## config.mk

```make
export PLATFORM = ihp-sg13g2
export DESIGN_NAME = updi_responder
export DESIGN_NICKNAME = d
export VERILOG_FILES = /design/src/rtl/updi_responder.sv
export SDC_FILE = /design/constraint.sdc
export NUM_CORES = 2
export LEC_CHECK = 0
export BUFFER_PORTS_ARGS = -buffer_cell sg13g2_buf_2
export CORE_MARGIN = 24
export CORE_UTILIZATION = 50
export CTS_CLUSTER_SIZE = 7
export DETAILED_ROUTE_END_ITERATION = 16
export GPL_ROUTABILITY_DRIVEN = 0
export PLACE_DENSITY = 0.73
export SKIP_CTS_REPAIR_TIMING = 1
export SLEW_MARGIN = 20
export SYNTH_ARGS = -nofsm -noshare
export SYNTH_HDL_FRONTEND = slang
export SYNTH_SLANG_ARGS = --single-unit
```

## constraint.sdc

```tcl
create_clock -name clk -period 2.1 [get_ports clk]
set_input_delay 0.42 -clock clk [delete_from_list [all_inputs] [get_ports clk]]
set_output_delay 0.42 -clock clk [all_outputs]
set_load 0.05 [all_outputs]
```

## src/rtl/updi_responder.sv

```systemverilog
//==============================================================================
// Module      : updi_responder
// Description : UPDI-style target responder: sync/opcode decode, LDS/STS memory
//               access and LDCS/STCS control-status access over byte FIFOs.
// Revision    : 1.0 - initial release
//==============================================================================
`default_nettype none

module updi_responder #(
    parameter int MEM_BYTES     = 256,
    parameter int MEM_ADDR_BITS = $clog2(MEM_BYTES)
) (
    input  logic       clk,
    input  logic       rst_n,
    input  logic [7:0] rx_fifo_data,
    input  logic       rx_fifo_empty,
    output logic       rx_fifo_rd_en,
    output logic [7:0] tx_fifo_data,
    output logic       tx_fifo_wr_en,
    input  logic       tx_fifo_full,
    output logic       busy,
    output logic       err
);

    typedef enum logic [2:0] {
        S_IDLE     = 3'd0,
        S_OPCODE   = 3'd1,
        S_ADDR     = 3'd2,
        S_ACK_ADDR = 3'd3,
        S_DATA_IN  = 3'd4,
        S_ACK_DATA = 3'd5,
        S_DATA_OUT = 3'd6,
        S_CS_DATA  = 3'd7
    } state_t;

    localparam logic [1:0] c_KIND_LDS  = 2'b00;
    localparam logic [1:0] c_KIND_STS  = 2'b01;
    localparam logic [1:0] c_KIND_LDCS = 2'b10;
    localparam logic [7:0] c_SYNC      = 8'h55;
    localparam logic [7:0] c_ACK       = 8'h40;

    state_t             r_state, w_state_nxt;
    logic               r_fetch, w_fetch_nxt;
    logic [1:0]         r_kind, w_kind_nxt;
    logic [1:0]         r_size_a, w_size_a_nxt;
    logic [1:0]         r_size_b, w_size_b_nxt;
    logic [1:0]         r_count, w_count_nxt;
    logic [15:0]        r_addr, w_addr_nxt;
    logic [3:0]         r_cs_addr, w_cs_addr_nxt;
    logic [7:0]         r_cs [16];
    logic [7:0]         r_mem [MEM_BYTES];
    logic               w_mem_we;
    logic               w_cs_we;
    logic               w_rx_state;
    logic [MEM_ADDR_BITS-1:0] w_idx;

    // The wire address is up to 16 bits; only its low bits select a byte.
    assign w_idx = MEM_ADDR_BITS'((32'(r_addr) + 32'(r_count)) % MEM_BYTES);

    assign busy = (r_state != S_IDLE);

    assign w_rx_state = (r_state == S_IDLE)    || (r_state == S_OPCODE) ||
                        (r_state == S_ADDR)    || (r_state == S_DATA_IN) ||
                        (r_state == S_CS_DATA);

    always_comb begin
        w_state_nxt   = r_state;
        w_fetch_nxt   = r_fetch;
        w_kind_nxt    = r_kind;
        w_size_a_nxt  = r_size_a;
        w_size_b_nxt  = r_size_b;
        w_count_nxt   = r_count;
        w_addr_nxt    = r_addr;
        w_cs_addr_nxt = r_cs_addr;
        w_mem_we      = 1'b0;
        w_cs_we       = 1'b0;
        rx_fifo_rd_en = 1'b0;
        tx_fifo_wr_en = 1'b0;
        tx_fifo_data  = 8'h00;
        err           = 1'b0;

        // Receive states alternate a pop cycle and a capture cycle.
        if (w_rx_state) begin
            if (!r_fetch) begin
                rx_fifo_rd_en = rst_n && !rx_fifo_empty;
                w_fetch_nxt   = !rx_fifo_empty;
            end else begin
                w_fetch_nxt = 1'b0;
            end
        end

        case (r_state)
            S_IDLE: begin
                if (r_fetch && rx_fifo_data == c_SYNC)
                    w_state_nxt = S_OPCODE;
            end
            S_OPCODE: begin
                if (r_fetch) begin
                    case (rx_fifo_data[7:5])
                        3'b000, 3'b010: begin
                            if (rx_fifo_data[3] || rx_fifo_data[1]) begin
                                err         = 1'b1;
                                w_state_nxt = S_IDLE;
                            end else begin
                                w_kind_nxt   = rx_fifo_data[7:6];
                                w_size_a_nxt = rx_fifo_data[3:2];
                                w_size_b_nxt = rx_fifo_data[1:0];
                                w_count_nxt  = 2'd0;
                                w_addr_nxt   = 16'h0000;
                                w_state_nxt  = S_ADDR;
                            end
                        end
                        3'b100: begin
                            w_kind_nxt    = c_KIND_LDCS;
                            w_cs_addr_nxt = rx_fifo_data[3:0];
                            w_count_nxt   = 2'd0;
                            w_state_nxt   = S_DATA_OUT;
                        end
                        3'b110: begin
                            w_kind_nxt    = rx_fifo_data[7:6];
                            w_cs_addr_nxt = rx_fifo_data[3:0];
                            w_state_nxt   = S_CS_DATA;
                        end
                        default: begin
                            err         = 1'b1;
                            w_state_nxt = S_IDLE;
                        end
                    endcase
                end
            end
            S_ADDR: begin
                if (r_fetch) begin
                    if (r_count == 2'd0)
                        w_addr_nxt[7:0] = rx_fifo_data;
                    else
                        w_addr_nxt[15:8] = rx_fifo_data;
                    if (r_count == r_size_a) begin
                        w_count_nxt = 2'd0;
                        w_state_nxt = (r_kind == c_KIND_STS) ? S_ACK_ADDR : S_DATA_OUT;
                    end else begin
                        w_count_nxt = r_count + 2'd1;
                    end
                end
            end
            S_ACK_ADDR: begin
                tx_fifo_data = c_ACK;
                if (!tx_fifo_full) begin
                    tx_fifo_wr_en = 1'b1;
                    w_state_nxt   = S_DATA_IN;
                end
            end
            S_DATA_IN: begin
                if (r_fetch) begin
                    w_mem_we = 1'b1;
                    if (r_count == r_size_b) begin
                        w_count_nxt = 2'd0;
                        w_state_nxt = S_ACK_DATA;
                    end else begin
                        w_count_nxt = r_count + 2'd1;
                    end
                end
            end
            S_ACK_DATA: begin
                tx_fifo_data = c_ACK;
                if (!tx_fifo_full) begin
                    tx_fifo_wr_en = 1'b1;
                    w_state_nxt   = S_IDLE;
                end
            end
            S_DATA_OUT: begin
                tx_fifo_data = (r_kind == c_KIND_LDCS) ? r_cs[r_cs_addr] : r_mem[w_idx];
                if (!tx_fifo_full) begin
                    tx_fifo_wr_en = 1'b1;
                    if (r_kind == c_KIND_LDCS || r_count == r_size_b) begin
                        w_count_nxt = 2'd0;
                        w_state_nxt = S_IDLE;
                    end else begin
                        w_count_nxt = r_count + 2'd1;
                    end
                end
            end
            S_CS_DATA: begin
                if (r_fetch) begin
                    w_cs_we     = 1'b1;
                    w_state_nxt = S_IDLE;
                end
            end
            default: w_state_nxt = S_IDLE;
        endcase
    end

    always_ff @(posedge clk or negedge rst_n) begin
        if (!rst_n) begin
            r_state   <= S_IDLE;
            r_fetch   <= 1'b0;
            r_kind    <= c_KIND_LDS;
            r_size_a  <= 2'd0;
            r_size_b  <= 2'd0;
            r_count   <= 2'd0;
            r_addr    <= 16'h0000;
            r_cs_addr <= 4'h0;
            for (int i = 0; i < 16; i++)
                r_cs[i] <= 8'h00;
        end else begin
            r_state   <= w_state_nxt;
            r_fetch   <= w_fetch_nxt;
            r_kind    <= w_kind_nxt;
            r_size_a  <= w_size_a_nxt;
            r_size_b  <= w_size_b_nxt;
            r_count   <= w_count_nxt;
            r_addr    <= w_addr_nxt;
            r_cs_addr <= w_cs_addr_nxt;
            if (w_cs_we)
                r_cs[r_cs_addr] <= rx_fifo_data;
        end
    end

    // Target memory deliberately has no reset so contents survive rst_n.
    always_ff @(posedge clk) begin
        if (w_mem_we)
            r_mem[w_idx] <= rx_fifo_data;
    end

endmodule

`default_nettype wire

```

# Yosys cells after proc, flatten, opt, wreduce, memory -nomap -nowiden
# Memories as Yosys holds them, arrays and structs flattened.
# Index checks and enable logic that the tools add are counted.
[classes]
n_addsub = 2
magnitude_cmp = 2
n_eq_ne = 32
mux = 56
bitwise = 2
n_reduce_logical = 27
[ops]
columns = ["op", "n"]
rows = [
  ["128-bit bitwise mux", 1],
  ["16-bit 2-to-1 mux", 4],
  ["8-bit 2-to-1 mux", 6],
  ["3-bit 2-to-1 mux", 12],
  ["8-bit binary-select mux with 4-bit select", 1],
  ["8-bit demux with 4-bit select", 1],
  ["16-bit one-hot mux with 2 select lines", 1],
  ["3-bit one-hot mux with 8 select lines", 1],
  ["2-bit 2-to-1 mux", 10],
  ["2-bit inequality test, second input constant", 10],
  ["3-bit == test, second input constant", 6],
  ["8-bit one-hot mux with 2 select lines", 1],
  ["1-bit 2-to-1 mux", 13],
  ["11-bit AND reduction", 1],
  ["2-bit by 1-bit inequality test with 1-bit output, second input constant", 5],
  ["3-bit by 2-bit == test with 1-bit output, second input constant", 3],
  ["3-bit one-hot mux with 3 select lines", 1],
  ["8-bit by 2-bit adder with 8-bit output", 1],
  ["8-bit by 7-bit == test with 1-bit output, second input constant", 1],
  ["2-bit one-hot mux with 4 select lines", 1],
  ["4-bit AND reduction", 2],
  ["7-bit AND reduction", 1],
  ["3-bit zero test", 2],
  ["1-bit logical OR", 6],
  ["other kinds (24)", 30],
]
[totals]
register_bits = 152
ram_bits = 2048
in_bits = 12
out_inout_bits = 12
word_cells = 146
mem_count = 1
[mem_list]
columns = ["name", "depth", "width", "read_ports", "rd_ports_with_merged_regs", "wr", "line_no", "rtl"]
rows = [
  ["r_mem", 256, 8, 1, 0, 1, "51", "logic [7:0] r_mem [MEM_BYTES];"],
]

# Depth between registers and ports, before layout
[logic_depth]
word_depth = 6
ltp_mapped = 16
ltp_nobuf = 9

# Worst setup path after synthesis
# OpenSTA, ideal clock, no wires.
[synth_timing]
path_type = "register to output"
start = "register r_count[1]"
end = "output tx_fifo_data[7]"
arrival_time_ps = 1993
required_time_ps = 1680
slack_ps = -313
path_stages_with_launch = 15
n_path_buf = 5
cell_sequence = "dfrbpq_1 -> buf_16 -> a22oi_1 -> buf_8 -> or3_2 -> buf_8 -> and2_1 -> buf_8 -> buf_8 -> nor4_1 -> or4_1 -> a22oi_1 -> a21oi_1 -> nor4_2 -> a221oi_1"
[synth_via]
elab_chain_cells = 4
[synth_lines]
columns = ["item", "line_no", "rtl"]
rows = [
  ["start: declaration", "47", "logic [1:0] r_count, w_count_nxt;"],
  ["start signal: assignment", "210", "r_count <= w_count_nxt;"],
  ["8-bit by 2-bit adder with 8-bit output", "58", "assign w_idx = MEM_ADDR_BITS'((32'(r_addr) + 32'(r_count)) % MEM_BYTES);"],
  ["memory 256 x 8 bit", "n/a", ""],
  ["8-bit 2-to-1 mux", "171", "tx_fifo_data = (r_kind == c_KIND_LDCS) ? r_cs[r_cs_addr] : r_mem[w_idx];"],
  ["8-bit one-hot mux with 2 select lines", "92", "case (r_state)"],
  ["end: declaration", "18", "output logic [7:0] tx_fifo_data,"],
]
# Every way passes these cells.

# Worst setup path after layout
[layout_timing]
start = "register r_addr[1]"
end = "output tx_fifo_data[1]"
[layout_via]
elab_chain_cells = 4
[layout_lines]
columns = ["item", "line_no", "rtl"]
rows = [
  ["start: declaration", "48", "logic [15:0] r_addr, w_addr_nxt;"],
  ["start signal: assignment", "211", "r_addr <= w_addr_nxt;"],
  ["8-bit by 2-bit adder with 8-bit output", "58", ""],
  ["memory 256 x 8 bit", "n/a", ""],
  ["8-bit 2-to-1 mux", "171", ""],
  ["8-bit one-hot mux with 2 select lines", "92", ""],
]
# Every way passes these cells.

==> reports/qor.csv <==
metric;value;unit
status;finished with violations;
failed_checks;fanout limit, setup timing;
regArea;0.1078;sq mm
powerDensity;471.6;mW/mm^2
synth.yosys.seq_area_share;0.5370;
cpMostUsedCell;buf_1;
cts_made_buffers;396;
cts_max_level;6;
drc;0;
crit_chain;xor2_1, buf_2, buf_1, buf_1, buf_1, nand3_1, nand4_1, a21oi_1, o21ai_1, o21ai_1, nand4_1, nor4_2, a221oi_1, buf_2, buf_4;
vias;83382;
core_area;0.3973;sq mm
ant_nets;0;
final_cells;12934;
r2r_end;r_mem[57][7];
max_slew_margin;0.7349;
drt_wl_total;489.3;mm
crit_slowest_cell;a221oi_1;
critical-path-top-delay-family;buffers and inverters;
tightest_slew;0.6647;ns
firstDrtPassIters;5;
worstPathMaxFanout;8;
critPathRequiredTime;1.68;ns
max_cap_viol_count;0;
period_share;1.769;
synthDistinctLibCells;37;
synthTopCellsByArea;dfrbpq_1 (54%), mux2_1 (24%), nand2_1 (3.6%);
final_cell_mix;mux2_1 (2685), dfrbpq_1 (2195), tiehi (2048);
ys.flop_type;dfrbpq_1;
multi_input_area;0.08034;sq mm
ioPinCount;24;
clockBufferDepth;4;
vias_per_cell;6.447;
place_inst;12480;
regToRegSetupSlack;-0.19;ns
yosysTopAreaCellShare;0.5370;
numClockSinks;2200;
max_freq;269.1;MHz
synthToLayoutAreaGrowth;23.52;%
fillers;18235;
die_height;681.6;um
critPathKind;reg2out;
dp_hpwl;372.1;mm
grtUsageTotal;0.1309;
hold_start;r_cs[14];
drv_fanout;1;
layout_commonest_cell;mux2_1;
overflow;0;
hold_viol_final;0;
critPathCaptureType;output port;
synth_seq_cells;2200;
avgRoutedWirePerCell;37.83;um
cts.clk_slew.worst_paths;0.02;ns
leakagePower;11410;nW
avgSynthCellArea;21.49;sq um
io_buffers;23;
dieArea;0.4645;sq mm
vdd_drop_max;0.01796;V
place_area;0.2280;sq mm
fin_ws;-1.616;ns
grt_max_degree;17;
fin_skew;0.02496;ns
clock_latency;0.47;ns
min_period;3.716;ns
final_util;0.6240;
worstHoldEndpoint;r_cs[14];
crit_arrival;3.30;ns
fin_nets;12935;
mappedNetlistArea;0.2007;sq mm
start_util;0.5052;
rsz0062_at_grt;yes;
min_path_type;reg2reg;
grt_pass1_wl;701.0;mm
num_rows;166;
grt_antenna_before_repair;5;
die_w;681.6;um
slew_viol_final;0;
reg2reg_depth;13;
grt_pass1_vias;85036;
root_buffer;buf_16;
yosysWarnings;1;
stdcell_area;0.2479;sq mm
cts_tree;done;
netlist_instances;9338;
drive_gt1_frac;0.1239;
synth_top_area_cell;dfrbpq_1;
nWellTaps;0;
min_path_cells;2;
slowest_delay;0.48;ns
finalSetupViolCount;1139;
start_kind;flop;
drt_iter0_drc;6012;
power;116.9;mW
worst-path-buf-inv;6;
timing.rr.start;r_count[0];
==> metal layers <==
layer / wire [um] / GRT usage
Metal5: 2146 / 0.0008883
Metal4: 30180 / 0.009314
Metal3: 219800 / 0.2153
Metal2: 237200 / 0.3070
==> power breakdown <==
group	switching [mW]	internal, mW
logic	9.75	7.49
clock network	13.6	27.8
registers	0.724	57.4
==> worst register-to-register path: cells and delay by family, from the launching register on <==
family          cells  stage delay [ns]
buf+inv             6             0.83
mux                 1             0.17
compound gates      1             0.13
simple gates        5             0.82
flops               1             0.21
==> metrics by stage <==
step / TNS, ns / setup slack, ns / hold WS (ns)
after detailed placement: -205.79 / -1.394 / 0.2754
after CTS: -284.44 / -2.084 / 0.06950
final: -82.09 / -1.616 / 0.2799
after global placement: -207.74 / -1.299 / 0.2707
after floorplan: -1.088 / -0.2603 / 0.2622
after global routing: -254.40 / -1.921 / 0.1164
==> cells by family (layout without fill, tap and decap cells) <==
group | after synthesis | count (layout) | share of synthesized area
XOR/XNOR | 11 | 11 | 0.0007956
flip-flops | 2200 | 2200 | 0.5370
AND/OR/NAND/NOR | 2098 | 2098 | 0.08657
AO/OA/AOI/OAI | 1235 | 1235 | 0.06096
multiplexers | 2728 | 2728 | 0.2506
buffers and inverters | 1065 | 2611 | 0.06403
other | 1 | 2051 | 0.00003616
==> how the worst max path moves through the flow <==
stage                           from              end  slack (ns)  cells past startpoint
final                      r_addr[1]  tx_fifo_data[1]       -1.62                     15
after global routing      r_count[1]  tx_fifo_data[0]       -1.92                     17
after CTS                  r_addr[1]  tx_fifo_data[7]       -2.08                     16
after detailed placement   r_addr[1]  tx_fifo_data[7]       -1.39                     16
after global placement     r_addr[1]  tx_fifo_data[3]       -1.30                     16
after floorplan           r_count[1]  tx_fifo_data[7]       -0.26                     15
==> state kept, by name, indices dropped and copies added (netlist names) <==
register	flops
r_count	2
r_cs_addr	4
r_size_a	2
r_cs	128
r_size_b	2
r_kind	2
r_state	3
r_addr	8
r_fetch	1
r_mem	2048
==> synth_stat cells, drive strengths merged (3+ instances only) <==
cell and count:
dfrbpq 2200, nand2b 92, a21oi 262, nor2b 16, nand3 277, a21o 78
a22oi 261, buf 1054, nand4 91, mux2 2688, nand2 992, inv 11
nor4 104, mux4 40, a221oi 52, or3 3, xnor2 5, or4 55
or2 11, and2 45, nor3 17, xor2 6, nand3b 3, nor2 390
o21ai 582
==> area by class of cell <==
| type | count | share of cell area |
|---|---|---|
| Timing Repair Buffer | 2194 | 0.1072 |
| Clock buffer | 406 | 0.07367 |
| Multi-Input combinational cell | 6072 | 0.3241 |
| Sequential cell | 2200 | 0.4348 |
| Tie cell | 2048 | 0.05996 |
| Antenna cell | 3 | 0.00006587 |
| Inverter | 11 | 0.0002415 |
No activity file was read; power rests on OpenSTA's default activity.
